===== src/rtl/panel_scan_if.sv =====
// Pixel request/response bus between the HUB75 scan driver and the pixel generator.
// master = scan driver (issues requests, acks responses), slave = generator.
interface panel_scan_if;
  logic       pix_valid;
  logic       pix_tick;
  logic [9:0] pix_x;
  logic [9:0] pix_y;
  logic       pix_ready;
  logic       pix_valid_in;
  logic [7:0] pix_red;
  logic [7:0] pix_green;
  logic [7:0] pix_blue;
  logic       pix_ack;

  modport master (
    output pix_valid, pix_tick, pix_x, pix_y, pix_ack,
    input  pix_ready, pix_valid_in, pix_red, pix_green, pix_blue
  );

  modport slave (
    input  pix_valid, pix_tick, pix_x, pix_y, pix_ack,
    output pix_ready, pix_valid_in, pix_red, pix_green, pix_blue
  );
endinterface


===== src/rtl/panel_scan.sv =====
// HUB75 scan driver: requests top/bottom pixels per column, shifts MSB colour bits, latches and displays each row.
// Optional PANEL_TICK_EN adds a pix_valid+pix_tick pulse after the last row of every frame.
module panel_scan #(
  parameter int WIDTH          = 32,
  parameter int ROWS           = 16,
  parameter int DISPLAY_CYCLES = 64
) (
  input  logic         clk,
  input  logic         reset,
  panel_scan_if.master pix,
  output logic         r0,
  output logic         g0,
  output logic         b0,
  output logic         r1,
  output logic         g1,
  output logic         b1,
  output logic [3:0]   addr,
  output logic         sclk,
  output logic         latch,
  output logic         oe_n
);

  localparam int CW = (WIDTH > 1) ? $clog2(WIDTH) : 1;
  localparam logic [CW-1:0] COL_LAST = CW'(WIDTH - 1);
  localparam logic [3:0]    ROW_LAST = 4'(ROWS / 2 - 1);
  localparam logic [15:0]   CNT_LAST = 16'(DISPLAY_CYCLES - 1);
  localparam logic [9:0]    BOT_OFS  = 10'(ROWS / 2);

  localparam logic [3:0] S_FLUSH    = 4'd0;
  localparam logic [3:0] S_REQ_TOP  = 4'd1;
  localparam logic [3:0] S_WAIT_TOP = 4'd2;
  localparam logic [3:0] S_REQ_BOT  = 4'd3;
  localparam logic [3:0] S_WAIT_BOT = 4'd4;
  localparam logic [3:0] S_SETUP    = 4'd5;
  localparam logic [3:0] S_CLK      = 4'd6;
  localparam logic [3:0] S_BLANK    = 4'd7;
  localparam logic [3:0] S_LATCH    = 4'd8;
  localparam logic [3:0] S_DISPLAY  = 4'd9;
`ifdef PANEL_TICK_EN
  localparam logic [3:0] S_TICK     = 4'd10;
`endif

  logic [3:0]    state_q, state_d;
  logic [CW-1:0] col_q, col_d;
  logic [3:0]    row_q, row_d;
  logic [15:0]   cnt_q, cnt_d;
  logic [2:0]    top_q, top_d;
  logic [5:0]    pan_q, pan_d;
  logic [3:0]    addr_q, addr_d;
  logic          sclk_q, latch_q, oe_n_q;
  logic [9:0]    pix_x_q, pix_x_d, pix_y_q, pix_y_d;
  logic [9:0]    cur_x, cur_y;
  logic          last_vld_q;
  logic          fire_req, fire_tick, ack;
  logic [2:0]    rsp_msb;

  assign rsp_msb = {pix.pix_red[7], pix.pix_green[7], pix.pix_blue[7]};

  always_comb begin
    state_d   = state_q;
    col_d     = col_q;
    row_d     = row_q;
    cnt_d     = cnt_q;
    top_d     = top_q;
    pan_d     = pan_q;
    fire_req  = 1'b0;
    fire_tick = 1'b0;
    ack       = 1'b0;
    cur_x     = 10'(col_q);
    cur_y     = (state_q == S_REQ_BOT) ? ({6'd0, row_q} + BOT_OFS) : {6'd0, row_q};
    case (state_q)
      S_FLUSH: begin
        if (pix.pix_valid_in) ack = 1'b1;
        else                  state_d = S_REQ_TOP;
      end
      // A request right after the tick pulse waits one cycle so pix_valid never stays high twice in a row.
      S_REQ_TOP, S_REQ_BOT: begin
        if (pix.pix_ready && !last_vld_q) begin
          fire_req = 1'b1;
          state_d  = (state_q == S_REQ_TOP) ? S_WAIT_TOP : S_WAIT_BOT;
        end
      end
      S_WAIT_TOP: begin
        if (pix.pix_valid_in) begin
          ack     = 1'b1;
          top_d   = rsp_msb;
          state_d = S_REQ_BOT;
        end
      end
      S_WAIT_BOT: begin
        if (pix.pix_valid_in) begin
          ack     = 1'b1;
          pan_d   = {top_q, rsp_msb};
          state_d = S_SETUP;
        end
      end
      S_SETUP: state_d = S_CLK;
      S_CLK: begin
        if (col_q == COL_LAST) begin
          col_d   = '0;
          state_d = S_BLANK;
        end else begin
          col_d   = col_q + 1'b1;
          state_d = S_REQ_TOP;
        end
      end
      S_BLANK: state_d = S_LATCH;
      S_LATCH: state_d = S_DISPLAY;
      S_DISPLAY: begin
        if (cnt_q == CNT_LAST) begin
          cnt_d = '0;
          if (row_q == ROW_LAST) begin
            row_d = '0;
`ifdef PANEL_TICK_EN
            state_d = S_TICK;
`else
            state_d = S_REQ_TOP;
`endif
          end else begin
            row_d   = row_q + 1'b1;
            state_d = S_REQ_TOP;
          end
        end else begin
          cnt_d = cnt_q + 1'b1;
        end
      end
`ifdef PANEL_TICK_EN
      S_TICK: begin
        fire_tick = 1'b1;
        state_d   = S_REQ_TOP;
      end
`endif
      default: state_d = S_FLUSH;
    endcase
    pix_x_d = fire_req ? cur_x : pix_x_q;
    pix_y_d = fire_req ? cur_y : pix_y_q;
    addr_d  = (state_d == S_BLANK) ? row_d : addr_q;
  end

  always_ff @(posedge clk) begin
    if (reset) begin
      state_q    <= S_FLUSH;
      col_q      <= '0;
      row_q      <= '0;
      cnt_q      <= '0;
      top_q      <= '0;
      pan_q      <= '0;
      addr_q     <= '0;
      sclk_q     <= 1'b0;
      latch_q    <= 1'b0;
      oe_n_q     <= 1'b1;
      pix_x_q    <= '0;
      pix_y_q    <= '0;
      last_vld_q <= 1'b0;
    end else begin
      state_q    <= state_d;
      col_q      <= col_d;
      row_q      <= row_d;
      cnt_q      <= cnt_d;
      top_q      <= top_d;
      pan_q      <= pan_d;
      addr_q     <= addr_d;
      sclk_q     <= (state_d == S_CLK);
      latch_q    <= (state_d == S_LATCH);
      oe_n_q     <= (state_d != S_DISPLAY);
      pix_x_q    <= pix_x_d;
      pix_y_q    <= pix_y_d;
      last_vld_q <= fire_req | fire_tick;
    end
  end

  // Strobes are decoded in the current cycle; reset masks them so a pending response is left for FLUSH.
  assign pix.pix_valid = (fire_req | fire_tick) & ~reset;
  assign pix.pix_ack   = ack & ~reset;
`ifdef PANEL_TICK_EN
  assign pix.pix_tick  = fire_tick & ~reset;
`else
  assign pix.pix_tick  = 1'b0;
`endif
  assign pix.pix_x     = (fire_req && !reset) ? cur_x : pix_x_q;
  assign pix.pix_y     = (fire_req && !reset) ? cur_y : pix_y_q;

  assign {r0, g0, b0, r1, g1, b1} = pan_q;
  assign addr  = addr_q;
  assign sclk  = sclk_q;
  assign latch = latch_q;
  assign oe_n  = oe_n_q;

  logic unused_colour_lsbs;
  assign unused_colour_lsbs = ^{pix.pix_red[6:0], pix.pix_green[6:0], pix.pix_blue[6:0]};

endmodule

===== src/flat_wrapper.sv =====
// flat-port wrapper written by rule: the top's interface ports become plain ports
module panel_scan_flat 
#(
  parameter int WIDTH          = 32,
  parameter int ROWS           = 16,
  parameter int DISPLAY_CYCLES = 64
)
  (clk, reset, r0, g0, b0, r1, g1, b1, addr, sclk, latch, oe_n, pix_pix_valid, pix_pix_tick, pix_pix_x, pix_pix_y, pix_pix_ack, pix_pix_ready, pix_pix_valid_in, pix_pix_red, pix_pix_green, pix_pix_blue);
  panel_scan_if pix_i ();
  input  logic clk;
  input  logic reset;
  output logic r0;
  output logic g0;
  output logic b0;
  output logic r1;
  output logic g1;
  output logic b1;
  output logic [3:0] addr;
  output logic sclk;
  output logic latch;
  output logic oe_n;
  output wire logic [$bits(pix_i.pix_valid)-1:0] pix_pix_valid;
  output wire logic [$bits(pix_i.pix_tick)-1:0] pix_pix_tick;
  output wire logic [$bits(pix_i.pix_x)-1:0] pix_pix_x;
  output wire logic [$bits(pix_i.pix_y)-1:0] pix_pix_y;
  output wire logic [$bits(pix_i.pix_ack)-1:0] pix_pix_ack;
  input wire logic [$bits(pix_i.pix_ready)-1:0] pix_pix_ready;
  input wire logic [$bits(pix_i.pix_valid_in)-1:0] pix_pix_valid_in;
  input wire logic [$bits(pix_i.pix_red)-1:0] pix_pix_red;
  input wire logic [$bits(pix_i.pix_green)-1:0] pix_pix_green;
  input wire logic [$bits(pix_i.pix_blue)-1:0] pix_pix_blue;
  assign pix_pix_valid = pix_i.pix_valid;
  assign pix_pix_tick = pix_i.pix_tick;
  assign pix_pix_x = pix_i.pix_x;
  assign pix_pix_y = pix_i.pix_y;
  assign pix_pix_ack = pix_i.pix_ack;
  assign pix_i.pix_ready = pix_pix_ready;
  assign pix_i.pix_valid_in = pix_pix_valid_in;
  assign pix_i.pix_red = pix_pix_red;
  assign pix_i.pix_green = pix_pix_green;
  assign pix_i.pix_blue = pix_pix_blue;
  panel_scan #(.WIDTH(WIDTH), .ROWS(ROWS), .DISPLAY_CYCLES(DISPLAY_CYCLES)) u_core (.clk(clk), .reset(reset), .pix(pix_i), .r0(r0), .g0(g0), .b0(b0), .r1(r1), .g1(g1), .b1(b1), .addr(addr), .sclk(sclk), .latch(latch), .oe_n(oe_n));
endmodule

===== config.mk =====
export PLATFORM = asap7
export DESIGN_NAME = panel_scan_flat
export DESIGN_NICKNAME = d
export VERILOG_FILES = /design/src/rtl/panel_scan_if.sv /design/src/rtl/panel_scan.sv /design/src/flat_wrapper.sv
export SDC_FILE = /design/constraint.sdc
export NUM_CORES = 1
export LEC_CHECK = 0
export ABC_AREA = 0
export BUFFER_PORTS_ARGS = -buffer_cell BUFx2_ASAP7_75t_R
export CORE_MARGIN = 1.5
export CORE_UTILIZATION = 51
export CORNER = WC
export DETAILED_ROUTE_END_ITERATION = 10
export PLACE_DENSITY = 0.89
export SKIP_CTS_REPAIR_TIMING = 1
export SLEW_MARGIN = 25
export SYNTH_ARGS = -nofsm -noshare
export SYNTH_HDL_FRONTEND = slang
export SYNTH_SLANG_ARGS = --single-unit

===== constraint.sdc =====
# times in ps, capacitances in fF
create_clock -name clk -period 440 [get_ports clk]
set_input_delay 88 -clock clk [delete_from_list [all_inputs] [get_ports clk]]
set_output_delay 88 -clock clk [all_outputs]
set_load 3 [all_outputs]

======== Word level (Yosys, flattened, before mapping) ========
Index checks and enable logic that the tools add are counted.
cells by class
  mux-type cells .......................... 20
  add/subtract/negate cells ............... 4
  equality and inequality tests ........... 16
  reduce and logical (&&, ||, !) cells .... 9
  bitwise gates (word level) .............. 3
operators with widths
  cell                     number
  $pmux W4 S9              1
  $mux W4                  8
  $eq A4 B3 Y1 const B     7
  $mux W10                 2
  $add A16 B1 Y16 const B  1
  $eq A16 B6 Y1 const B    1
  $mux W16                 1
  $eq A4 B4 Y1 const B     3
  $mux W5                  2
  $eq A4 B2 Y1 const B     2
  $mux W3                  2
  $add A4 B4 Y5 const B    1
  $add A5 B1 Y5 const B    1
  $eq A5 B5 Y1 const B     1
  $add A4 B1 Y4 const B    1
  $eq A4 B1 Y1 const B     1
  $logic_not A4 Y1         1
  $mux W1                  4
  $ne A4 B4 Y1 const B     1
  $reduce_and A2 Y1        2
  $reduce_or A3 Y1         1
  $and A1 B1 Y1            2
  $logic_and A1 B1 Y1      2
  $logic_not A1 Y1         2
  2 further kinds          2
word-level totals
  bits of input ports ..................... 28
  bits in registers ....................... 61
  logic and storage cells ................. 65

======== Longest topological paths before layout ========
Gate-level depths: netlist of run 1.
  depth after elaboration ................. 6
  depth in mapped cells ................... 6
  depth with buffers taken out ............ 5

======== Least setup slack after synthesis of run 1 ========
No wires, ideal clock.
  path type ............................... reg2out
  start point ............................. register u_core.state_q[0]
  end point ............................... output pix_pix_x[3]
  cell stages (with the launch flop) ...... 7
  data required time ...................... 352.0 ps
  slack ................................... 0.8 ps
  arrival ................................. 351.2 ps
  path buffers ............................ 3
  cell sequence ........................... DFFHQNx1 BUFx2 OR4x1 BUFx3 BUFx2 NAND2x1 OA21x2
between the ends
  longest elaborated chain between the ends .. 5
  elaborated cells between the ends (all ways) .. 6
  classes of those cells .................. eq/ne: 2; mux: 2; reduce/logical: 2
RTL lines
  what                                                 RTL line            RTL
  from (decl)                                          panel_scan.sv:43    logic [3:0] state_q, state_d;
  from (signal assigned)                               panel_scan.sv:156   state_q <= state_d;
  $eq A4 B1 Y1 / $eq A4 B2 Y1 (equally long branches)  panel_scan.sv:71    case (state_q)
  $reduce_or A2 Y1 (*)                                 panel_scan.sv:71
  $mux W1 (*)                                          panel_scan.sv:71
  $logic_and A1 B1 Y1 (*)                              panel_scan.sv:180   assign pix.pix_x = (fire_req && !reset) ? cur_x : pix_x_q;
  $mux W5 (*)                                          panel_scan.sv:180
  to (decl)                                            flat_wrapper.sv:24  output wire logic [$bits(pix_i.pix_x)-1:0] pix_pix_x;
Mark *: on every way between the ends. The rest lies on a longest branch, timed or not.

======== Final worst setup path of run 1 ========
  start point ............................. register u_core.state_q[2]
  end point ............................... output pix_pix_y[1]
between the ends
  longest elaborated chain between the ends .. 5
  elaborated cells between the ends (all ways) .. 7
  classes of those cells .................. eq/ne: 2; mux: 3; reduce/logical: 2
RTL lines
  what                                                 RTL line                            RTL
  $eq A4 B1 Y1 / $eq A4 B2 Y1 (equally long branches)  panel_scan.sv:71, panel_scan.sv:70
  $reduce_or A2 Y1                                     panel_scan.sv:71
  $mux W1                                              panel_scan.sv:71
  $logic_and A1 B1 Y1                                  panel_scan.sv:181                   assign pix.pix_y = (fire_req && !reset) ? cur_y : pix_y_q;
  $mux W10 (*)                                         panel_scan.sv:181
  to (decl)                                            flat_wrapper.sv:25                  output wire logic [$bits(pix_i.pix_y)-1:0] pix_pix_y;
Marks and branches as above.

==> results of run 1 <==
cells in the final DEF (no fill, tap or decap), types with 7 or more instances in the layout:
cell and count:
DFFHQNx1 56, BUFx2 41, NAND2x1 36, INVx1 35, OA211x2 25, AND3x1 16
OR4x1 14, OA21x2 14, OR2x2 13, OAI21x1 11, TIELOx1 11, BUFx6f 11
OR3x1 10, NOR2x1 8, AND2x2 8, AND5x1 7, OR5x1 7
cell usage after synthesis (5+ instances only):
cell type,count
OAI21x1,11
NOR2x1,8
AND3x1,16
AND5x1,7
AND4x1,5
INVx1,36
OR2x2,13
OR5x1,7
NAND2x1,37
OA21x2,14
DFFHQNx1,56
AO21x1,5
AND2x2,8
BUFx2,42
OR3x1,10
OR4x1,14
OA211x2,25
registers in the layout, indices dropped and copies added (netlist names):
name	count
u_core.sclk	1
u_core.state_q	4
u_core.pan_q	6
u_core.col_q	5
u_core.oe_n	1
u_core.pix_y_q	5
u_core.last_vld_q	1
u_core.addr	4
u_core.row_q	4
u_core.cnt_q	16
u_core.top_q	3
u_core.latch	1
u_core.pix_x_q	5
metrics by stage:
step                hold slack [ps]  total power (W)  std cells
floorplan                     78.74        0.0001684        353
global route                  29.09        0.0002266        430
CTS                           35.84        0.0002154        426
detailed placement            82.57        0.0001728        419
finish                        35.23        0.0002206        430
global placement              80.42        0.0001721        419
cell type report:
class / count / area, sq um / share of cell area, %
Multi-Input combinational cell: 200 / 21.08 / 45.12
Sequential cell: 56 / 16.33 / 34.95
Timing Repair Buffer: 53 / 4.753 / 10.17
Tap cell: 66 / 1.925 / 4.119
Inverter: 37 / 1.648 / 3.526
Tie cell: 11 / 0.4811 / 1.030
Clock buffer: 5 / 0.3645 / 0.7800
Clock inverter: 2 / 0.1458 / 0.3120
layer usage:
| layer | GRT usage (%) | routed length, um | share of wire, % |
|---|---|---|---|
| M2 | 12.93 | 278 | 37 |
| M3 | 12.29 | 390 | 51 |
| M4 | 1.489 | 59 | 7.8 |
| M5 | 1.780 | 30 | 4.0 |
| M6 | 0 | 0 | 0 |
| M7 | 0 | 0 | 0 |
report_power, final:
| group | total [W] | internal, W | switching [W] |
|---|---|---|---|
| sequential | 0.000127 | 0.000125 | 0.00000261 |
| clock | 0.0000475 | 0.0000110 | 0.0000365 |
| combinational | 0.0000459 | 0.0000219 | 0.0000235 |
| total | 0.000221 | 0.000157 | 0.0000626 |
cell families (layout without fill, tap and decap cells):
group / count (synthesis) / count (layout) / synth area share (%)
flops: 56 / 56 / 38.08
compound gates: 65 / 65 / 18.40
xor+xnor: 3 / 3 / 1.190
other cells: 1 / 11 / 0.1020
buf+inv: 86 / 97 / 12.78
simple gates: 132 / 132 / 29.45
path summary, 6_finish.rpt:
| kind | startpoint | end | slack (ps) |
|---|---|---|---|
| worst max-delay path | u_core.state_q[2]$_SDFF_PP0_ | pix_pix_y[1] | -79 |
| worst min-delay path | pix_pix_red[7] | u_core.top_q[2]$_SDFFE_PP0P_ | 35 |
| worst max register to register | u_core.state_q[0]$_SDFF_PP0_ | u_core.row_q[3]$_SDFF_PP0_ | 27 |
| worst min register to register | u_core.pix_y_q[4]$_SDFFE_PP0P_ | u_core.pix_y_q[4]$_SDFFE_PP0P_ | 80 |
worst reg2reg max path: stages (launching register included):
cell	delay, ps
DFFHQNx1	108
BUFx2	60
OR2x6	56
OR5x1	78
OR5x1	80
AND2x2	36
==> impl_metrics.yaml, run 1 <==
status:
  status: "finished with violations"
  violations: "setup timing"
floorplanning:
  coreArea_sq_um: 81.31
  ios: 64
  die_x_um: 12.17
  die_h_um: 12.17
  fp-row-count: 33
  start_util_pct: 52.73
  die-area_sq_um: 148.1
synth:
  yosys_warnings: 1
  yosys.area.top_type: "DFFHQNx1"
  ys_top_cells_by_area: "DFFHQNx1 38%, NAND2x1 7.5%, BUFx2 7.1%, OA211x2 6.8%, INVx1 3.7%"
  syn-cell-area_sq_um: 42.88
  synth-main-ff-cell: "DFFHQNx1"
  synthDistinctLibCells: 33
  netlist.area_leader.share_pct: 38.08
  ys_async_sr_fraction_pct: 0
  synth_seq_cells: 56
  seq_area_frac_synth_pct: 38.08
  syn_avg_cell_area_sq_um: 0.1250
  synthCells: 343
drt:
  route.detailed.drc: 0
  firstDrtPassIters: 2
  wl_per_cell_um: 1.763
  wl_um: 758
  via_count: 2932
  ant_nets: 0
  drt_iter0_drc: 34
  post_drt_via_cell_ratio: 6.819
finish:
  utilization_pct: 57.47
  layout.nets: 392
  drive_gt1_share_pct: 36.54
  fill_cells: 415
  num_antenna_cells: 0
  syn_to_final_growth_pct: 8.976
  final_area_sq_um: 46.73
critical_path:
  critical-path-top-delay-family: "simple AND/OR/NAND/NOR gates"
  cp.required_ps: 352
  max_stage_delay_ps: 99
  cp_num_buf_inv: 2
  path_max_fanout: 7
  cp_cell_sequence: "NAND2x1 > OR4x1 > BUFx6f > NAND2x1 > OA21x2 > BUFx6f"
  arrival_ps: 431
  end_kind: "output pin"
  start_kind: "flop"
  cpMaxStageDelayCell: "DFFHQNx1"
  cp.depth: 6
  r2r_cells: 5
  criticalPathCategory: "flop to output pin"
clock_network:
  cts_buffer_depth: 2
  cts_buffers: 5
  root_buffer: "BUFx2"
  clk_pin_slew_ps: 77
  htree_levels: 2
  cts_tree: "done"
  clkLatencyLatePin_ps: 89
  cts_sinks: 56
sta:
  fin_setup_tns_ps: -789.0
  setup_viol: 12
  maxSlewViolCount: 0
  relSlewSlack_pct: 61.88
  hold_viol_final: 0
  setup_slack_ps: -78.65
  finalCritPeriodShare_pct: 117.9
  max_freq_ghz: 1.928
  tightest_slew_ps: 122.0
  skew_ps: 10.37
  rsz0062_at_grt: "yes"
  min_period_ps: 518.7
grt:
  grt_pass1_vias: 2702
  grt_max_degree: 26
  grt-ovfl-total: 0
  grt_usage_pct: 5.879
  grt_pass1_wl_um: 1205
placement:
  post-dp-hpwl_um: 553.3
  io_buffers: 31
  pre_cts_slack_ps: 4.727
  gp_congestion: 0.5646
  dpl_cell_area_sq_um: 45.07
power_and_ir_drop:
  leakagePower_nw: 641.2
  powerDensity_nw_per_um2: 4722
  ir_drop_mv: 1.469
min_path:
  hold_path.class: "primary input to flop"
  min_path_cells: 2
run:
  drv_cap: 0
Note: power is estimated with default switching activity, not from simulation.
==> run 2, diff against run 1 <==
--- a/config.mk
+++ b/config.mk
@@ -12,7 +12,6 @@
 export CORNER = WC
 export DETAILED_ROUTE_END_ITERATION = 10
 export PLACE_DENSITY = 0.89
-export SKIP_CTS_REPAIR_TIMING = 1
 export SLEW_MARGIN = 25
 export SYNTH_ARGS = -nofsm -noshare
 export SYNTH_HDL_FRONTEND = slang
==> run 2 against run 1 <==
The flow still finishes with violations (setup timing). Cell count increased by 0.47%. First-iteration DRC count increased by 41%. Clock-buffer cell count unchanged. Critical path depth is the same. Register-to-register slack lost 13 ps. Via count about the same. Cell area rose by 0.53%. Sequential cell count stayed put. Sequential share of layout area decreased by 0.18 points. Sequential power barely moved. Combinational power up 3%.
==> impl_metrics.yaml, run 2 (synthesis results as in run 1) <==
critical_path:
  r2r-end: "u_core.addr[3]$_SDFFE_PP0P_"
  start_kind: "flop"
  path_max_fanout: 7
  arrival_ps: 430
  rrSetupSlack_ps: 14
  r2r-start: "u_core.state_q[2]$_SDFF_PP0_"
  cp.required_ps: 352
  r2r_cells: 6
  criticalPathCategory: "flop to output pin"
  end_kind: "output pin"
finish:
  final_cell_mix: "56 x DFFHQNx1, 40 x BUFx2, 37 x NAND2x1"
  top_register: "u_core.cnt_q"
  layout.nets: 394
  drive_gt1_share_pct: 36.61
  layout_commonest_cell: "DFFHQNx1"
  num_antenna_cells: 0
  fill_cells: 408
  instances_no_fill: 432
  syn_to_final_growth_pct: 9.554
  largestRegisters: "u_core.cnt_q x16, u_core.pan_q x6"
  largest_register_ffs: 16
sta:
  maxSlewViolCount: 0
  relSlewSlack_pct: 62.55
  holdWs_ps: 34.99
  hold_viol_final: 0
  finalCritPeriodShare_pct: 117.7
  rsz0062_at_grt: "yes"
  setup_slack_ps: -77.78
  min_period_ps: 517.8
  tightest_slew_ps: 119.8
  max_freq_ghz: 1.931
  setup_viol: 12
  skew_ps: 10.49
power_and_ir_drop:
  powerDensity_nw_per_um2: 4719
  switching_power_w: 0.00006273
  p_int_w: 0.0001583
  clkPwrFrac_pct: 21.4
  ir_drop_mv: 1.459
  swShare_pct: 28.29
  p_comb_share_pct: 21.2
  p_seq_share_pct: 57.4
  leakagePower_nw: 648.6
grt:
  grt_pass1_vias: 2741
  grt_usage_pct: 6.103
  grt_pass1_wl_um: 1244
  grt-ovfl-total: 0
  grt_max_degree: 26
drt:
  drt_iter0_drc: 48
  via_count: 2930
  firstDrtPassIters: 4
  route.detailed.drc: 0
  m4_length_um: 56
  ant_nets: 0
  wl_m2_um: 279
  post_drt_via_cell_ratio: 6.782
  wl_m3_um: 388
  wl_um: 756
  wl_per_cell_um: 1.750
clock_network:
  cts_buffer_depth: 2
  clk_pin_slew_ps: 77
  root_buffer: "BUFx2"
  cts_sinks: 56
  htree_levels: 2
  cts_buffers: 5
  cts_tree: "done"
  clkLatencyLatePin_ps: 89
placement:
  dp_cells: 419
  post-dp-hpwl_um: 553.3
  gp_congestion: 0.5646
  io_buffers: 31
  pre_cts_slack_ps: 4.727
status:
  violations: "setup timing"
  status: "finished with violations"
min_path:
  whs_endpoint: "u_core.top_q[2]$_SDFFE_PP0P_"
  hold_path.class: "primary input to flop"
  hp-start: "pix_pix_red[7]"
  min_path_cells: 2
floorplanning:
  start_util_pct: 52.73
  ios: 64
  coreArea_sq_um: 81.31
  fp-row-count: 33
  die-area_sq_um: 148.1
  die_h_um: 12.17
  die_x_um: 12.17
run:
  drv_cap: 0
run 2: cell count changes in the layout (fill, tap and decap cells not counted), sizes merged:
| cell | change |
|---|---|
| BUF | +2 |
run 2: metal layers:
metal	global-route usage (%)	part of all wire, %
M4	1.410	7.4
M7	0	0
M3	12.94	51
M2	13.39	37
M6	0	0
M5	1.780	4.1
run 2: area by class of cell:
class                      instances  area [sq um]  share of cell area, %
clock buffer                       5        0.3645                 0.7759
clock inverter                     2        0.1458                 0.3104
inverter                          37         1.648                  3.507
multi-input combinational        200         21.02                  44.75
sequential                        56         16.33                  34.76
tap                               66         1.925                  4.097
tie                               11        0.4811                  1.024
timing repair buffer              55         5.059                  10.77
run 2: through the flow:
stage                     TNS [ps]  utilization, %  total power, W  cell area [sq um]
after global routing         -1018           57.77       0.0002279              46.98
after CTS                   -751.7           57.68       0.0002213              46.90
after floorplan                  0               -       0.0001684              43.32
final                       -813.2           57.77       0.0002217              46.98
after detailed placement         0           55.42       0.0001728              45.07
after global placement           0           55.42       0.0001721              45.07
run 2: timing repair:
| action | in CTS | in global routing |
|---|---|---|
| gates resized for setup | 29 | 0 |
| cloned | 1 | 0 |
| setup endpoints to repair | 12 | 12 |
| setup buffers | 4 | 1 |
| hold buffers | 0 | 0 |
| pin swaps | 2 | 0 |
run 2: power by group through the flow:
stage	sequential, W	combinational, W	clock [W]
CTS	0.000127	0.0000466	0.0000474
floorplan	0.000132	0.0000362	0
global placement	0.000132	0.0000400	0
detailed placement	0.000132	0.0000406	0
global route	0.000128	0.0000492	0.0000510
finish	0.000127	0.0000471	0.0000473
run 2: worst max-delay path by stage:
stage,from,end,slack [ps],cells past startpoint
after global routing,u_core.state_q[2]$_SDFF_PP0_,pix_pix_x[3],-95,6
after detailed placement,pix_pix_ready,pix_pix_y[1],5,7
after global placement,pix_pix_ready,pix_pix_x[4],7,7
after CTS,u_core.state_q[2]$_SDFF_PP0_,pix_pix_y[1],-74,6
final,u_core.state_q[2]$_SDFF_PP0_,pix_pix_y[1],-78,6
after floorplan,u_core.state_q[0]$_SDFF_PP0_,pix_pix_x[3],0.8,6
run 2: worst max-delay path, stage by stage (launching register included):
cell and delay, ps:
DFFHQNx1 100, NAND2x1 22, OR4x1 86, BUFx6f 47, NAND2x1 18, OA21x2 37
BUFx6f 26
==> run 3, diff against run 2 <==
--- a/config.mk
+++ b/config.mk
@@ -5,13 +5,13 @@
 export SDC_FILE = /design/constraint.sdc
 export NUM_CORES = 1
 export LEC_CHECK = 0
-export ABC_AREA = 0
+export ABC_AREA = 1
 export BUFFER_PORTS_ARGS = -buffer_cell BUFx2_ASAP7_75t_R
 export CORE_MARGIN = 1.5
 export CORE_UTILIZATION = 51
 export CORNER = WC
 export DETAILED_ROUTE_END_ITERATION = 10
-export PLACE_DENSITY = 0.89
+export PLACE_DENSITY = 0.78
 export SLEW_MARGIN = 25
 export SYNTH_ARGS = -nofsm -noshare
 export SYNTH_HDL_FRONTEND = slang
==> run 3 against run 2 <==
The flow still finishes with violations (setup timing). Largest cell class unchanged. Routed wire length decreased by 9.1%. Clock power up 11%. Highest routed layer unchanged. Global-route usage fell by 0.53 points. Critical path depth up 2. Combinational power is 21% lower. Largest power group unchanged. Register-to-register slack about the same.
==> impl_metrics.yaml, run 3 <==
power_and_ir_drop:
  p_int_w: 0.0001524
  powerDensity_nw_per_um2: 4372
  clkPwrFrac_pct: 24.5
  p_seq_share_pct: 58.1
  swShare_pct: 28.71
  switching_power_w: 0.00006163
  ir_drop_mv: 1.533
  leakagePower_nw: 631.4
  p_comb_share_pct: 17.4
floorplanning:
  start_util_pct: 52.24
  coreArea_sq_um: 85.26
  die_x_um: 12.35
  fp-row-count: 34
  die-area_sq_um: 152.4
  ios: 64
  die_h_um: 12.35
finish:
  layout.nets: 431
  largestRegisters: "u_core.cnt_q x16, u_core.pan_q x6"
  syn_to_final_growth_pct: 10.21
  regArea_sq_um: 16.34
  final_area_sq_um: 49.09
  top_register: "u_core.cnt_q"
  num_antenna_cells: 0
  drive_gt1_share_pct: 30.45
  fill_cells: 476
  largest_register_ffs: 16
  layout_commonest_cell: "DFFHQNx1"
  final_cell_mix: "55 x DFFHQNx1, 53 x INVx1, 48 x BUFx2"
  multi_input_area_sq_um: 22.39
grt:
  grt_pass1_vias: 2707
  grt_pass1_wl_um: 1150
  grt_max_degree: 30
  grt_usage_pct: 5.569
  grt-ovfl-total: 0
critical_path:
  r2r-end: "u_core.cnt_q[13]$_SDFFE_PP0P_"
  endpoint: "pix_pix_x[3]"
  arrival_ps: 429
  rrSetupSlack_ps: 13
  path_max_fanout: 7
  r2r-start: "u_core.state_q[0]$_SDFF_PP0_"
  criticalPathCategory: "flop to output pin"
  start_kind: "flop"
  end_kind: "output pin"
  cp-startpoint: "u_core.state_q[3]$_SDFF_PP0_"
  r2r_cells: 8
  cp.required_ps: 352
drt:
  post_drt_via_cell_ratio: 6.025
  via_count: 2844
  ant_nets: 0
  wl_um: 687
  route.detailed.drc: 0
  wl_per_cell_um: 1.456
  firstDrtPassIters: 3
  drt_iter0_drc: 43
synth:
  seq_area_frac_synth_pct: 36.66
  yosys.area.top_type: "DFFHQNx1"
  synthDistinctLibCells: 35
  syn-cell-area_sq_um: 44.54
  synthCells: 363
  netlist.area_leader.share_pct: 36.66
  synth_seq_cells: 56
  synthTopCellsByCount: "56 x DFFHQNx1, 53 x INVx1, 40 x NAND2x1, 29 x NOR2x1, 28 x AO21x1"
  ys_top_cells_by_area: "DFFHQNx1 37%, NAND2x1 7.9%, NOR2x1 5.7%, AO21x1 5.5%, INVx1 5.2%"
  yosys_warnings: 1
  syn_avg_cell_area_sq_um: 0.1227
  ys_async_sr_fraction_pct: 0
  synth-main-ff-cell: "DFFHQNx1"
  synth_most_common_cell: "DFFHQNx1"
sta:
  hold_viol_final: 0
  setup_slack_ps: -76.97
  skew_ps: 12.45
  min_period_ps: 517.0
  setup_viol: 12
  holdWs_ps: 35.63
  relSlewSlack_pct: 52.07
  rsz0062_at_grt: "yes"
  finalCritPeriodShare_pct: 117.5
  maxSlewViolCount: 0
  tightest_slew_ps: 153.4
  max_freq_ghz: 1.934
clock_network:
  htree_levels: 2
  cts_buffers: 5
  hold_buffers: 0
  cts_buffer_depth: 2
  cts_sinks: 56
  clkLatencyLatePin_ps: 91
  cts_tree: "done"
  root_buffer: "BUFx2"
  clk_pin_slew_ps: 78
status:
  violations: "setup timing"
  status: "finished with violations"
placement:
  post-dp-hpwl_um: 527.7
  dpl_cell_area_sq_um: 47.30
  io_buffers: 31
  gp_congestion: 0.5440
run:
  drv_cap: 0
min_path:
  hold_path.class: "primary input to flop"
-- run 3: layer usage --
metal / up-vias / track usage [%] / wire, um
M4: 30 / 1.237 / 39
M3: 110 / 11.87 / 343
M7: - / 0 / 0
M5: 0 / 1.301 / 17
M1: 1202 / - / -
M6: 0 / 0 / 0
M2: 1502 / 12.44 / 286
-- run 3: final cells by class --
cell class | instances | area share [%]
timing repair buffer | 56 | 8.880
inverter | 61 | 5.851
tie | 11 | 0.9801
clock inverter | 2 | 0.3564
multi-input combinational | 212 | 45.62
clock buffer | 6 | 0.9801
tap | 68 | 4.039
sequential | 56 | 33.29
-- run 3: metrics by stage --
| stage | TNS, ps | instances | util, % | total power, W | setup WS [ps] |
|---|---|---|---|---|---|
| 3_3_place_gp | 0 | 452 | 55.47 | 0.0001644 | 9.822 |
| 2_1_floorplan | -1.674 | 373 | - | 0.0001616 | -1.674 |
| 6_report | -779.0 | 472 | 57.58 | 0.0002146 | -76.97 |
| 4_1_cts | -872.0 | 467 | 57.11 | 0.0002158 | -84.94 |
| 5_1_grt | -1047 | 472 | 57.58 | 0.0002215 | -99.96 |
| 3_5_place_dp | 0 | 452 | 55.47 | 0.0001649 | 8.480 |
-- run 3: worst min-delay path by stage --
| stage | startpoint | end | slack [ps] | cells past startpoint |
|---|---|---|---|---|
| 3_5_place_dp | u_core.pix_y_q[3]$_SDFFE_PP0P_ | u_core.pix_y_q[3]$_SDFFE_PP0P_ | 83 | 1 |
| 3_3_place_gp | u_core.pix_y_q[3]$_SDFFE_PP0P_ | u_core.pix_y_q[3]$_SDFFE_PP0P_ | 82 | 1 |
| 6_report | pix_pix_blue[7] | u_core.pan_q[0]$_SDFFE_PP0P_ | 36 | 2 |
| 4_1_cts | pix_pix_blue[7] | u_core.top_q[0]$_SDFFE_PP0P_ | 33 | 2 |
| 2_1_floorplan | u_core.pix_y_q[3]$_SDFFE_PP0P_ | u_core.pix_y_q[3]$_SDFFE_PP0P_ | 79 | 1 |
| 5_1_grt | pix_pix_blue[7] | u_core.pan_q[0]$_SDFFE_PP0P_ | 26 | 2 |
-- run 3: power by group through the flow --
stage / Sequential [W] / Combinational (W) / Clock [W]
2_1_floorplan: 0.000130 / 0.0000317 / 0
3_3_place_gp: 0.000130 / 0.0000343 / 0
3_5_place_dp: 0.000130 / 0.0000348 / 0
4_1_cts: 0.000125 / 0.0000372 / 0.0000538
5_1_grt: 0.000125 / 0.0000391 / 0.0000572
6_report: 0.000125 / 0.0000373 / 0.0000525
-- run 3: critical path: stages (launching register included) --
cell	delay (ps)
DFFHQNx1	102
AND2x4	40
NAND2x2	20
NOR2x2	21
NAND2x2	25
BUFx6f	35
NOR2x1	19
AO21x2	44
BUFx3	32
-- run 3: kinds of logic (layout without fill, tap and decap cells) --
family,Yosys count,after routing,share of synthesized area [%]
buffers and inverters,94,125,13.13
flip-flops,56,56,36.66
XOR/XNOR,1,1,0.3601
AND/OR/NAND/NOR,134,134,31.19
AO/OA/AOI/OAI,77,77,18.56
other,1,11,0.09820
-- run 3: timing repair --
item                                    CTS  global route
resized for setup                        12             3
setup buffers                             6             6
endpoints found under the hold margin     0             0
endpoints found under the setup margin   12            15
gates cloned                              1             0
pin swaps                                 5             3
